===== src/rtl/dht11_pkg.sv =====
// Shared types and helpers for the DHT11 responder: FSM states, frame size
// and the checksum rule.
package dht11_pkg;

  typedef enum logic [2:0] {
    IDLE,
    HOST_LOW,
    WAIT,
    RESP_LOW,
    RESP_HIGH,
    BIT_LOW,
    BIT_HIGH,
    END_LOW
  } state_t;

  localparam int FRAME_BITS = 40;

  // The 8-bit result width makes the sum wrap modulo 256.
  function automatic logic [7:0] checksum(input logic [7:0] a,
                                          input logic [7:0] b,
                                          input logic [7:0] c,
                                          input logic [7:0] d);
    return a + b + c + d;
  endfunction

endpackage


===== src/rtl/us_tick.sv =====
// Free-running microsecond tick: one-cycle pulse every CLK_HZ/1_000_000 clocks.
module us_tick #(
  parameter int CLK_HZ = 50_000_000
) (
  input  logic clk,
  input  logic rst,
  output logic tick
);

  localparam int DIV = CLK_HZ / 1_000_000;
  localparam int CW  = (DIV > 1) ? $clog2(DIV) : 1;
  localparam logic [CW-1:0] LAST = CW'(DIV - 1);

  logic [CW-1:0] cnt;

  always_ff @(posedge clk) begin
    if (rst) begin
      cnt  <= '0;
      tick <= 1'b0;
    end else if (cnt == LAST) begin
      cnt  <= '0;
      tick <= 1'b1;
    end else begin
      cnt  <= cnt + 1'b1;
      tick <= 1'b0;
    end
  end

endmodule


===== src/rtl/dht11_responder.sv =====
// DHT11 sensor emulator: answers a host start pulse with the handshake and a
// 40-bit humidity/temperature frame. The pin tristate lives one level up.
module dht11_responder
  import dht11_pkg::*;
#(
  parameter int CLK_HZ         = 50_000_000,
  parameter int T_START_MIN_US = 18000,
  parameter int T_WAIT_US      = 30,
  parameter int T_RESP_US      = 80,
  parameter int T_BIT_LOW_US   = 50,
  parameter int T_ZERO_HIGH_US = 26,
  parameter int T_ONE_HIGH_US  = 70
) (
  input  logic       clk,
  input  logic       rst,
  input  logic       dht_in,
  output logic       dht_oe,
  input  logic [7:0] hum_int,
  input  logic [7:0] hum_dec,
  input  logic [7:0] temp_int,
  input  logic [7:0] temp_dec,
  input  logic       corrupt,
  output logic       busy,
  output logic       frame_done
);

  localparam logic [15:0] START_MIN  = 16'(T_START_MIN_US);
  localparam logic [15:0] L_WAIT     = 16'(T_WAIT_US - 1);
  localparam logic [15:0] L_RESP     = 16'(T_RESP_US - 1);
  localparam logic [15:0] L_BIT_LOW  = 16'(T_BIT_LOW_US - 1);
  localparam logic [15:0] L_ZERO     = 16'(T_ZERO_HIGH_US - 1);
  localparam logic [15:0] L_ONE      = 16'(T_ONE_HIGH_US - 1);
  localparam logic [5:0]  LAST_BIT   = 6'(FRAME_BITS - 1);

  logic                  tick;
  logic                  sync_q;
  logic                  line;
  logic                  oe_q1;
  logic                  oe_q2;
  logic                  collision;
  state_t                state;
  logic [15:0]           cnt;
  logic [5:0]            bit_cnt;
  logic [FRAME_BITS-1:0] sr;
  logic [15:0]           hi_last;

  us_tick #(.CLK_HZ(CLK_HZ)) u_tick (
    .clk  (clk),
    .rst  (rst),
    .tick (tick)
  );

  // Our own low drive reaches 'line' two clocks late; oe_q1/oe_q2 track that
  // echo so a just-released line is not mistaken for a host collision.
  always_ff @(posedge clk) begin
    if (rst) begin
      sync_q <= 1'b1;
      line   <= 1'b1;
      oe_q1  <= 1'b0;
      oe_q2  <= 1'b0;
    end else begin
      sync_q <= dht_in;
      line   <= sync_q;
      oe_q1  <= dht_oe;
      oe_q2  <= oe_q1;
    end
  end

  assign collision = !line && !oe_q1 && !oe_q2;
  assign hi_last   = sr[FRAME_BITS-1] ? L_ONE : L_ZERO;

  always_ff @(posedge clk) begin
    if (rst) begin
      state      <= IDLE;
      cnt        <= '0;
      bit_cnt    <= '0;
      sr         <= '0;
      dht_oe     <= 1'b0;
      busy       <= 1'b0;
      frame_done <= 1'b0;
    end else begin
      frame_done <= 1'b0;
      // NOTE: the last non-blocking assignment in a block wins, so the
      // cnt <= '0 on every state change below overrides this default count.
      if (tick && cnt != 16'hFFFF) cnt <= cnt + 16'd1;

      case (state)
        IDLE: begin
          if (collision) begin
            state <= HOST_LOW;
            cnt   <= '0;
          end
        end

        HOST_LOW: begin
          if (line) begin
            cnt <= '0;
            if (cnt >= START_MIN) begin
              sr      <= {hum_int, hum_dec, temp_int, temp_dec,
                          checksum(hum_int, hum_dec, temp_int, temp_dec) ^ {8{corrupt}}};
              bit_cnt <= '0;
              busy    <= 1'b1;
              state   <= WAIT;
            end else begin
              state <= IDLE;
            end
          end
        end

        WAIT: begin
          if (collision) begin
            state <= HOST_LOW;
            busy  <= 1'b0;
            cnt   <= '0;
          end else if (tick && cnt >= L_WAIT) begin
            state  <= RESP_LOW;
            dht_oe <= 1'b1;
            cnt    <= '0;
          end
        end

        RESP_LOW: begin
          if (tick && cnt >= L_RESP) begin
            state  <= RESP_HIGH;
            dht_oe <= 1'b0;
            cnt    <= '0;
          end
        end

        RESP_HIGH: begin
          if (collision) begin
            state <= HOST_LOW;
            busy  <= 1'b0;
            cnt   <= '0;
          end else if (tick && cnt >= L_RESP) begin
            state  <= BIT_LOW;
            dht_oe <= 1'b1;
            cnt    <= '0;
          end
        end

        BIT_LOW: begin
          if (tick && cnt >= L_BIT_LOW) begin
            state  <= BIT_HIGH;
            dht_oe <= 1'b0;
            cnt    <= '0;
          end
        end

        BIT_HIGH: begin
          if (collision) begin
            state <= HOST_LOW;
            busy  <= 1'b0;
            cnt   <= '0;
          end else if (tick && cnt >= hi_last) begin
            sr      <= {sr[FRAME_BITS-2:0], 1'b0};
            bit_cnt <= bit_cnt + 6'd1;
            dht_oe  <= 1'b1;
            cnt     <= '0;
            state   <= (bit_cnt == LAST_BIT) ? END_LOW : BIT_LOW;
          end
        end

        END_LOW: begin
          if (tick && cnt >= L_BIT_LOW) begin
            state      <= IDLE;
            dht_oe     <= 1'b0;
            busy       <= 1'b0;
            frame_done <= 1'b1;
            cnt        <= '0;
          end
        end

        default: begin
          state  <= IDLE;
          dht_oe <= 1'b0;
          busy   <= 1'b0;
          cnt    <= '0;
        end
      endcase
    end
  end

endmodule


===== config.mk =====
export PLATFORM = ihp-sg13g2
export DESIGN_NAME = dht11_responder
export DESIGN_NICKNAME = d
export VERILOG_FILES = /design/src/rtl/dht11_pkg.sv /design/src/rtl/us_tick.sv /design/src/rtl/dht11_responder.sv
export SDC_FILE = /design/constraint.sdc
export NUM_CORES = 1
export LEC_CHECK = 0
export ABC_AREA = 1
export BUFFER_PORTS_ARGS = -buffer_cell sg13g2_buf_2
export CAP_MARGIN = 20
export CELL_PAD_IN_SITES_DETAIL_PLACEMENT = 1
export CELL_PAD_IN_SITES_GLOBAL_PLACEMENT = 2
export CORE_MARGIN = 18
export CORE_UTILIZATION = 25
export CTS_CLUSTER_SIZE = 6
export DETAILED_ROUTE_END_ITERATION = 7
export PLACE_DENSITY_LB_ADDON = 0.05
export SKIP_LAST_GASP = 1
export SYNTH_ARGS = -nofsm -noshare
export SYNTH_HDL_FRONTEND = slang
export SYNTH_SLANG_ARGS = --single-unit

===== constraint.sdc =====
create_clock -name clk -period 1.85 [get_ports clk]
set_clock_uncertainty 0.1 [all_clocks]
set_input_delay 0.2775 -clock clk [delete_from_list [all_inputs] [get_ports clk]]
set_output_delay 0.2775 -clock clk [all_outputs]
set_load 0.1 [all_outputs]

==> impl.org, run 1 <==
** Min path
- The min-delay analysis places its worst path in the category in -> reg.

** Finish
- FILL cells :: between 2000 and 2500
- Area of the multi-input gates :: 4050 um^2
- Storage cell area :: 3880 um^2
- Relative to the synthesized area, the layout overhead comes to 32.5%.
- Of the cells placed in the final design, the portion with a size suffix greater than 1 is 17.1%.
- The number of antenna diodes in the final layout is 0.
- The finished cells cover 11100 um^2.
- The net count of the finished layout is 822.

** Die
- For this configuration, the core starts out at a cell density of 25.3%.
- Pin placement for this block handled 39 I/O pins.
- CORE AREA :: 33100 um^2
- Die height :: 219 um
- During tapcell insertion the tool placed 0 well taps.
- Full die area :: 48000 um^2
- The floorplan step set the die width to approximately 220 um.
- The initialized floorplan defines 48 standard-cell rows.

** Timing
- The max-fanout violation count was 1.
- FMAX :: between 500 and 600 MHz
- The clock period could shrink to 1.79 ns.
- Number of hold-slack violations in the final timing report :: 0
- In the finished design, the share of the clock period the worst path needs comes to 96.5%.
- Tightest Pin Transition :: 0.217 ns
- RSZ-0062 raised after global routing :: true
- The final number of max-transition violations was 0.
- Normalized max-slew margin :: 91.3%
- Total setup violations reported at the end of the flow :: 0

** Worst setup path
- Worst path arrival time :: 1.86 ns
- Type of destination of the critical path :: register
- STA puts the critical path data required time at 1.92 ns.
- Along the worst path, the maximum fanout reaches 6.
- CP Class :: reg -> reg
- STA classifies the critical path startpoint as a register.

** Synth
- After synthesis the cells add up to 8380 um^2.
- After synthesis, the cell types taking the most area are dfrbpq_1 (46%), a21oi_1 (7.9%), nand2_1 (7.4%), a22oi_1 (5.0%), xnor2_1 (4.9%).
- Cell with the most instances after synthesis :: nand2_1
- Number of different library cells in the post-synthesis netlist :: 34
- Synthesis inferred 79 register bits.
- Post-synthesis cell type with the largest combined area :: dfrbpq_1
- For this run, the leading register cell type out of synthesis is dfrbpq_1.
- Sequential element share of the synthesized area :: between 40% and 50%
- Averaged over all synthesized cells, the footprint is 14.4 um^2.
- Number of synthesis warnings :: 1
- Summed over its instances, the top area cell type makes up 46.2% of the synthesized netlist area.
- By count the netlist is led by nand2_1 (86), dfrbpq_1 (79), a21oi_1 (73).
- Cells after synthesis :: between 500 and 600

** Clock network
- Buffers inserted to repair hold after CTS numbered 0.
- The cell sitting at the root of the clock tree is a buf_8.
- No sink is reached through more buffers than the 2 on the longest clock path.
- The clock reaches the later pin of the worst-skew pair after 0.29 ns.
- For this design, the sink count on the clock tree is between 70 and 80.
- TritonCTS clock tree :: done
- After clock tree synthesis, the clock-pin slew on the worst setup and hold paths is 0.03 ns.
- Counting the buffers created by CTS gives 17.
- Maximum level of the CTS H-tree :: 4

** Power
- Internal power contribution :: a little under 4 mW
- Net switching power figure :: 1.03 mW
- The completed layout was analyzed and its total power is between 4 and 5 mW.
- Across the VDD grid, the largest voltage drop is 6.49 mV.
- Pwr dens :: 446 nW/um^2
- Relative contribution of the clock network to total power :: ~38%
- Switching share of total power :: 20.8%
- Combinational logic is responsible for roughly 14% of the overall power.
- Fraction of power consumed by sequential logic :: 48.1%
- Leak Pwr :: 1360 nW

** Global route
- For this run the aggregate overflow at the end of global routing stands at 0.
- Metal4 track demand over resource in global routing :: 0%
- Entering global routing, the biggest net connects 17 pins.
- The global routing stage identified its most utilized layer as Metal2.
- GRT Util Overall :: 5.35%
- The number of antenna violations at the first check in global routing came to 0.
- The first global-routing pass estimated 29500 um of wire.
- The number of global-route vias before repair is 4663.
- Metal2 demand-to-capacity share in global routing :: 12.2%
- Metal3 usage :: a little under a tenth

** Routing
- After the first detailed-routing iteration, the DRC count stood at 118.
- After detailed routing, the number of remaining DRC violations is 0.
- Post-DRT Antenna Nets :: 0
- Routed length per placed instance :: 23.6 um
- After detailed routing, the number of vias per cell comes to around 5.4.
- After detailed routing, the total wire length is 18500 um.
- Vias :: 4215
- The first detailed-routing pass ran for 4 iterations.

** Outcome
- Outcome :: finished with violations
- The final reports fail on fanout limit.

** Place
- The placed instances occupy a cell area of 9900 um^2.
- The congestion estimate from routability-driven global placement came to 0.477.
- Input and output buffers added on the ports amount to 38.
- The wire-length estimate of the detail-placed layout is roughly 15000 um.

** Run
- Max-cap violations in this run came to 0.
[power by group through the flow]
stage / Combinational [mW] / Sequential (mW) / Clock (mW)
after floorplan: 0.451 / 2.41 / 0
after global placement: 0.677 / 2.40 / 0
after detailed placement: 0.674 / 2.40 / 0
after CTS: 0.678 / 2.38 / 1.94
after global routing: 0.781 / 2.38 / 2.01
final: 0.692 / 2.38 / 1.88
[routing by layer]
layer | wire length, um | vias up
Metal1 | - | 2345
Metal2 | 9620 | 1862
Metal3 | 8870 | 8
Metal4 | 34 | 0
Metal5 | 0 | -
[cell usage in the layout (no fill, tap or decap), types with 26 or more instances in the layout]
master / instances
tiehi: 79
nand3_1: 26
dfrbpq_1: 75
buf_1: 70
xnor2_1: 28
buf_2: 41
nand2_1: 76
a21oi_1: 68
a22oi_1: 39
nor3_1: 27
nor2_1: 36
inv_1: 54
[logic make-up after synthesis]
group                     count (synthesis)  share of synthesized area [%]
AOI/OAI and AO/OA                       141                           16.5
buffers and inverters                    85                           6.80
DFF                                      79                           46.2
xor gates and xnor gates                 35                           6.06
and+or+nand+nor                         240                           24.4
other                                     1                         0.0866
[path summary, 6_finish.rpt]
kind,start,to,slack (ns),cells after the start
setup / recovery,cnt[4],sr[35],0.06,15
hold / removal,dht_in,sync_q,0.04,2
setup reg to reg,cnt[4],sr[35],0.06,15
hold reg to reg,sync_q,line,0.17,1
[layout make-up]
type                            count  share of cell area, %
Multi-Input combinational cell    416                   36.4
Sequential cell                    79                   34.9
Timing Repair Buffer              132                   13.5
Clock buffer                       17                   6.75
Tie cell                           79                   5.16
Inverter                           61                   3.15
Clock inverter                      1                 0.0490
[worst max-delay path, cell delays in order, from the launching register on]
cell	delay, ns
dfrbpq_2	0.19
o21ai_1	0.10
nand2_1	0.07
a21oi_1	0.06
nand3b_1	0.14
a221oi_1	0.16
buf_2	0.12
nand2_2	0.07
nand2_2	0.04
nand2_2	0.10
buf_2	0.11
buf_8	0.08
buf_16	0.08
buf_16	0.07
a22oi_1	0.10
a21oi_2	0.08
[flip-flops by register name, indices dropped and copies added (netlist names), 3 cells and up]
signal      flops
bit_cnt         6
cnt            16
sr             40
state           3
u_tick.cnt      6
[metrics by stage]
step	setup TNS [ns]	setup slack [ns]	instances	hold WS (ns)	util, %
2_1_floorplan	0	0.183	659	0.153	-
3_3_place_gp	-0.677	-0.0780	755	0.154	29.9
3_5_place_dp	-0.317	-0.0638	755	0.160	29.9
4_1_cts	0	0.0102	773	0.0134	32.2
5_1_grt	-3.84	-0.141	785	0.00896	33.5
6_report	0	0.0639	785	0.0393	33.5
[what timing repair did]
action / CTS / global route
resized for setup: 2 / 47
endpoints found under the setup margin: 19 / 62
pin swaps: 0 / 20
hold endpoints to repair: 0 / 0
setup buffers: 0 / 13
Power figures use the tool's default switching activity.
==> inputs of run 2 (changes only) <==
Settings changed: GPL_TIMING_DRIVEN set to 0.
==> run 2 against run 1 <==
Effect of this change: the run still ends with fanout limit unresolved; sequential share of layout area decreased by 1.0 points; critical path depth grew 4; global-route usage is 0.25 points higher; sequential power about the same; die area unchanged; total power is 0.36% higher; wire length up 6.8%; via count up 0.83%; flip-flop and latch count stayed put; critical path type unchanged; largest cell class unchanged; largest power group unchanged.
==> impl.org, run 2 (same netlist as run 1, synthesis figures left out) <==
** Finish
- Most common library cell in the layout ignoring fill and taps :: tiehi
- Number of cells in the finished layout apart from fillers :: 781
- 0 antenna diodes ended up in the layout.
- sr holds more flip-flops than any other register.
- Regs by FF count :: sr x40, cnt x16
- The register with the most flip-flops in the layout has 40 of them.
- In the layout the commonest cells are tiehi (79), dfrbpq_1 (71), buf_1 (58).
- Compared with the post-synthesis result, the final layout area differs by 36.6%.
- FILL cells :: 2404
- Layout cell share with drive strength beyond 1 :: 26.0%
- Storage cell area :: around 3900 um^2
- Post-layout utilization of the core :: 34.6%
- Area of the multi-input gates :: 4300 um^2
- With fillers left out, the area of the finished cells amounts to 11500 um^2.
- Net count, final :: between 800 and 900

** Place
- Input/output buffers :: 36
- Setup slack at placement :: -0.427 ns
- Area after detailed placement :: 9400 um^2
- Detailed placement ended at an HPWL of 15000 um.
- Including well taps, the total number of placed cells is 713.
- The congestion estimate from routability-driven global placement came to 0.475.

** Global route
- The number of antenna violations at the first check in global routing was 0.
- Maximum number of pins on one net before global-route repair :: 17
- Number of global-route vias before repair :: about 4600
- The first global-routing pass estimated roughly 30000 um of wire.
- GRT Util Overall :: 5.60%
- Total overflow reported by the global router :: 0

** Timing
- For the pin with the worst max-slew slack, the measured transition is 0.275 ns.
- The worst pin sits at a relative slew slack of about nine tenths.
- Number of hold-slack violations in the final timing report :: 0
- Timing would allow up to 553 MHz.
- Final worst path period share :: 97.8%
- Max-fanout violation count :: 1
- Setup violations remaining at the end of the flow were counted as 0.
- Worst hold slack :: ~0.13 ns
- Period minus WS final :: between 1.5 and 2 ns
- Setup repair after global routing could not meet its margin everywhere.
- Setup slack closes at 0.0405 ns.
- The final number of max-transition violations came to 0.

** Routing
- Detailed-routing wirelength on Metal2 :: 10200 um
- First-pass iteration count of the detailed router :: 4
- Total DRC errors in the routed layout :: 0
- Metal4 routed wirelength :: 192 um
- Total length of routed wires :: 19800 um
- Vias :: 4250
- Number of violations reported at the end of detailed-routing iteration 0 :: 109
- Routed length per placed instance :: 25.3 um
- The count of nets left with antenna violations once routing finished came out at 0.
- Routed via count divided by cell count :: approximately 5.4
- Wire segments on Metal3 add up to 9400 um in the final route.

** Clock network
- Counting every sink on the clock net gives 79.
- TritonCTS built the clock tree.
- Maximum buffer depth of the clock tree :: 2
- Clock latency reported for the late side of the worst-skew pair :: 0.30 ns
- Total clock buffers created by CTS :: 17
- Root buffer cell :: buf_8
- Reg clk slew, reported paths :: 0.03 ns
- The H-tree was split into 4 levels.

** Worst setup path
- Type of destination of the critical path :: register
- At the worst endpoint, the arrival time is approximately 1.9 ns.
- Delay of the slowest cell on the worst path :: 0.21 ns
- Type of element launching the critical path :: register
- Cell-by-cell listing of the critical path :: o21ai_1 > nand2_1 > a21oi_1 > nand3b_1 > a221oi_1 > buf_2 > nand2_2 > nand2_2 > nand2_2 > buf_8 > inv_4 > nand3_1 > inv_2 > nand2_2 > nor2b_2 > nand2_2 > inv_2 > nor2_2 > nor3_2
- Crit-path slowest cell :: dfrbpq_2
- Crit path buffers/inverters :: 5
- Maximum fanout encountered on the critical timing path :: 6
- By startpoint and endpoint, the worst setup path is classified as reg -> reg.
- Most common cell type on the critical path :: nand2_2
- The worst register-to-register path has a setup slack of ~0.040 ns.
- Kind of cell with the highest combined delay on the critical path :: simple AND/OR/NAND/NOR gates
- Required arrival time at the worst endpoint :: 1.92 ns

** Outcome
- Violated checks :: fanout limit
- The flow ran to the end, but the final reports show violations.

** Die
- Die height :: 219 um
- Width of the die :: 219 um
- The die covers 48000 um^2.
- Effective utilization at floorplan :: 25.3%
- CORE AREA :: approximately 33000 um^2
- For this design the top-level I/O count stands at 39.
- After floorplanning, the core was divided into 48 placement rows.
- Well-tap cell count :: 0

** Power
- Worst IR drop on VDD :: 5.82 mV
- The analysis attributes to cell leakage a power of 1350 nW.
- Pwr dens :: 434 nW/um^2

** Run
- Max-cap violation count :: 0

** Min path
- Min-delay worst type :: in -> reg
run 2: cell types whose count changed in the layout (fill, tap and decap cells not counted), moves of 4 or more:
| cell | delta |
|---|---|
| a21oi_2 | +23 |
| nor3_2 | +5 |
| buf_1 | -12 |
| a21oi_1 | -23 |
| dfrbpq_2 | +4 |
| nor3_1 | -5 |
| nand2_1 | -25 |
| nand2_2 | +25 |
| dfrbpq_1 | -4 |
run 2: worst paths after layout:
check,from,endpoint,depth (start not counted)
worst max register to register,cnt[5],bit_cnt[5],19
worst max-delay path,cnt[5],bit_cnt[5],19
worst min-delay path,hum_dec[7],sr[31],3
worst min register to register,sync_q,line,1
run 2: repair_timing:
item / CTS / global route
hold endpoints to repair: 0 / 1
setup buffers: 23 / 34
resized for setup: 75 / 76
pin swaps: 32 / 20
hold buffers: 0 / 1
setup endpoints to repair: 55 / 61
run 2: cell type report:
type | instances | area share (%)
flip-flops and latches | 79 | 33.9
clock inverters | 1 | 0.0475
inverters | 61 | 3.12
repair buffers | 108 | 11.2
tie cells | 79 | 5.01
plain buffers | 20 | 2.57
clock buffers | 17 | 6.54
multi-input cells | 416 | 37.6
run 2: metal layers:
| metal | GRT usage [%] | part of all wire [%] | vias to the layer above |
|---|---|---|---|
| Metal4 | 0 | 0.97 | 0 |
| Metal2 | 12.7 | 52 | 1890 |
| Metal1 | - | - | 2339 |
| Metal3 | 9.99 | 47 | 21 |
| Metal5 | 0 | 0 | - |
run 2: report_power, final:
part / switching (mW) / internal (mW) / total [mW]
logic: 0.449 / 0.259 / 0.708
registers: 0.0103 / 2.36 / 2.37
clock network: 0.597 / 1.30 / 1.89
total: 1.06 / 3.92 / 4.97
run 2: per-stage QoR:
stage / setup TNS, ns / power [mW]
after global placement: -12.13 / 3.03
after floorplan: 0 / 2.86
after CTS: -1.77 / 5.00
final: 0 / 4.97
after global routing: -4.79 / 5.19
after detailed placement: -15.90 / 3.04
run 2: worst min-delay path, stage by stage:
cell	delay, ns
buf_2	0.07
a22oi_1	0.08
a21oi_1	0.06
==> inputs of run 3 (changes only) <==
Settings changed: MAX_ROUTING_LAYER set to Metal4.
Clock period 1.85 ns to 1.9 ns, I/O delays scaled along.
==> run 3 against run 2 <==
Effect of this change: the run still ends with fanout limit unresolved; core utilization decreased by 0.95 points; largest power group unchanged; first-iteration DRC count is 8.3% higher; largest cell class unchanged; wire length barely moved; clock power fell by 3%; non-clock buffer count increased by 6; sequential power is 3% lower; design area down 2.7%; die area unchanged; global-route usage rose by 2.1 points; highest routed layer unchanged; critical path depth stayed put; clock-buffer cell count stayed put; total power decreased by 2.9%.
==> impl.org, run 3 (same netlist as run 1, synthesis figures left out) <==
** Timing
- Subtracting the final worst setup slack from the clock period gives roughly 1.8 ns.
- In this run the tightest slew margin relative to its limit is 89.1%.
- Setup repair after global routing could not meet its margin everywhere.
- FMAX :: ~550 MHz
- The final number of max-transition violations is 0.
- Setup violations remaining at the end of the flow were counted as 0.
- The final hold violation count is 0.
- For the final routed database, the setup TNS stands at 0 ns.
- Tightest Pin Transition :: ~0.27 ns
- The final critical path takes up a little over nine tenths of the cycle.
- The max-fanout violation count was 1.

** Place
- GPL Wtd Cong :: 0.586
- Port buffering added 36 buffers.
- After detailed placement, the design holds a cell count of 713.
- Summed over all nets, the half-perimeter wirelength after detailed placement is 15000 um.
- Area after detailed placement :: 9400 um^2

** Worst setup path
- The critical path is of the reg -> reg type.
- Maximum fanout encountered on the critical timing path :: 6
- STA puts the critical path data required time at about 2.0 ns.
- Worst path arrival time :: 1.90 ns
- Type of element launching the critical path :: register
- Type of destination of the critical path :: register

** Global route
- The number of antenna violations at the first check in global routing is 0.
- Maximum number of pins on one net before global-route repair :: 17
- Number of global-route vias before repair :: 4610
- For this run, global-route usage on Metal4 was measured as 0%.
- After global routing, the most crowded layer is Metal2.
- The total overflow left after global routing is 0.
- Global routing consumed, over all layers together, 7.69% of the routing resources.
- Metal2 demand-to-capacity share in global routing :: 12.4%
- The first global-routing pass estimated between 30000 and 40000 um of wire.
- For this run, global-route usage on Metal3 was measured as approximately a tenth.

** Clock network
- Root buffer cell :: buf_8
- Reg clk slew, reported paths :: about 0.030 ns
- Maximum buffer depth of the clock tree :: 2
- TritonCTS clock tree :: done
- Number of sinks handled by clock tree synthesis :: 79
- Maximum level of the CTS H-tree :: 4
- Total clock buffers created by CTS :: 17
- The clock reaches the later pin of the worst-skew pair after between 0.3 and 0.4 ns.

** Finish
- After the flow finishes, the layout carries non-filler instances totaling 787.
- At the end of the flow the core is filled with cells to 33.7%.
- The repair_antennas step left the layout with diodes totalling 0.
- The net count of the finished layout is around 800.
- Regs by FF count :: sr x40, cnt x16
- Relative to the synthesized area, the layout overhead comes to 32.9%.
- Largest register FFs :: 40
- More flip-flops sit in one register than any other, and that register is sr.
- Layout cell share with drive strength beyond 1 :: approximately 21%
- Most common library cell in the layout ignoring fill and taps :: tiehi
- Highest-count cells in the layout ignoring fill and taps :: tiehi (79), dfrbpq_1 (71), buf_1 (66)
- Non-Filler Cell Area, Final :: 11100 um^2

** Die
- During tapcell insertion the tool placed 0 well taps.
- Once the floorplan was initialized, standard cells occupied 25.3% of the core.
- The core region is 33100 um^2.
- Full die area :: slightly below 50000 um^2
- In this run the count of I/O pins placed on the die edge is 39.
- Row generation in the floorplan step produced 48 rows.
- Measured along the y axis, the die boundary spans 219 um.
- Width of the die :: 219 um

** Power
- Summed over all cells, the static leakage comes to 1360 nW.
- Relative contribution of the clock network to total power :: 38.1%
- Cell internal power was estimated by the tool at 3.81 mW.
- Registers are responsible for a little under half of the overall power.
- Of the total power, the share spent switching nets is a little over a fifth.
- Comb power frac :: 14.0%
- Pwr dens :: 434 nW/um^2
- Worst IR drop on VDD :: 8.14 mV
- Power Total :: slightly below 5 mW
- Net switching power figure :: 1.02 mW

** Routing
- Metal4 routed wirelength :: 52 um
- For this run, design rule violations remaining after detail routing come to 0.
- WL Metal3 :: 9500 um
- First-pass iteration count of the detailed router :: 4
- Post-DRT Antenna Nets :: 0
- Vias :: 4267
- Routed length per placed instance :: 25.1 um
- Number of violations reported at the end of detailed-routing iteration 0 :: 118
- Wires add up to 19800 um.
- Detailed-routing wirelength on Metal2 :: approximately 10000 um
- In the routed layout, each cell is associated on average with a via count of 5.42.

** Outcome
- The checks that failed: fanout limit.
- Outcome :: finished with violations

** Min path
- The path class of the tightest hold or removal check is in -> reg.

** Run
- Max-cap violation count :: 0
[run 3: changes by cell type in the layout (fill, tap and decap cells not counted), sizes merged]
cell	delta
buf	+6
[run 3: path summary, 6_finish.rpt]
check / cells after the start / slack (ns) / endpoint / start
min reg2reg: 1 / 0.17 / line / sync_q
min: 3 / 0.13 / sr[31] / hum_dec[7]
max: 19 / 0.07 / bit_cnt[3] / cnt[5]
max reg2reg: 19 / 0.07 / bit_cnt[3] / cnt[5]
[run 3: per-layer routing]
layer	part of all wire, %	vias up
Metal1	-	2351
Metal2	52	1900
Metal3	48	16
Metal4	0.26	0
Metal5	0	-
[run 3: metrics by stage]
stage / setup WS (ns) / hold slack [ns]
2_1_floorplan: 0.226 / 0.153
3_3_place_gp: -0.316 / 0.158
3_5_place_dp: -0.377 / 0.164
4_1_cts: -0.0175 / 0.0217
5_1_grt: -0.0994 / 0.109
6_report: 0.0727 / 0.132
[run 3: layout make-up]
| cell class | instances | area (um^2) |
|---|---|---|
| fillers | 2433 | 22000 |
| multi-input cells | 416 | 4140 |
| flip-flops and latches | 79 | 3880 |
| repair buffers | 113 | 1160 |
| clock buffers | 17 | 749 |
| tie cells | 79 | 573 |
| inverters | 61 | 357 |
| plain buffers | 21 | 269 |
| clock inverters | 1 | 5.44 |
[run 3: power by group through the flow]
| stage | clock, mW | sequential (mW) | combinational [mW] |
|---|---|---|---|
| floorplan | 0 | 2.35 | 0.439 |
| global placement | 0 | 2.33 | 0.622 |
| detailed placement | 0 | 2.33 | 0.627 |
| CTS | 1.90 | 2.31 | 0.635 |
| global route | 1.97 | 2.31 | 0.762 |
| finish | 1.84 | 2.31 | 0.677 |
[run 3: worst max-delay path, stage by stage (launching register included)]
cell and delay, ns:
dfrbpq_2 0.20, o21ai_1 0.10, nand2_1 0.06, a21oi_1 0.06
nand3b_1 0.14, a221oi_1 0.15, buf_2 0.12, nand2_2 0.08
nand2_2 0.05, nand2_2 0.06, buf_8 0.09, inv_4 0.02
nand3_1 0.08, inv_2 0.05, nand2_2 0.05, buf_1 0.07
buf_2 0.07, inv_2 0.03, nor2_2 0.03, nor3_2 0.08
[run 3: timing repair]
action | 4_1_cts | 5_1_grt
hold buffers | 0 | 1
gates resized for setup | 41 | 66
pin swaps | 16 | 29
endpoints found under the hold margin | 0 | 1
endpoints found under the setup margin | 50 | 60
setup buffers | 13 | 46
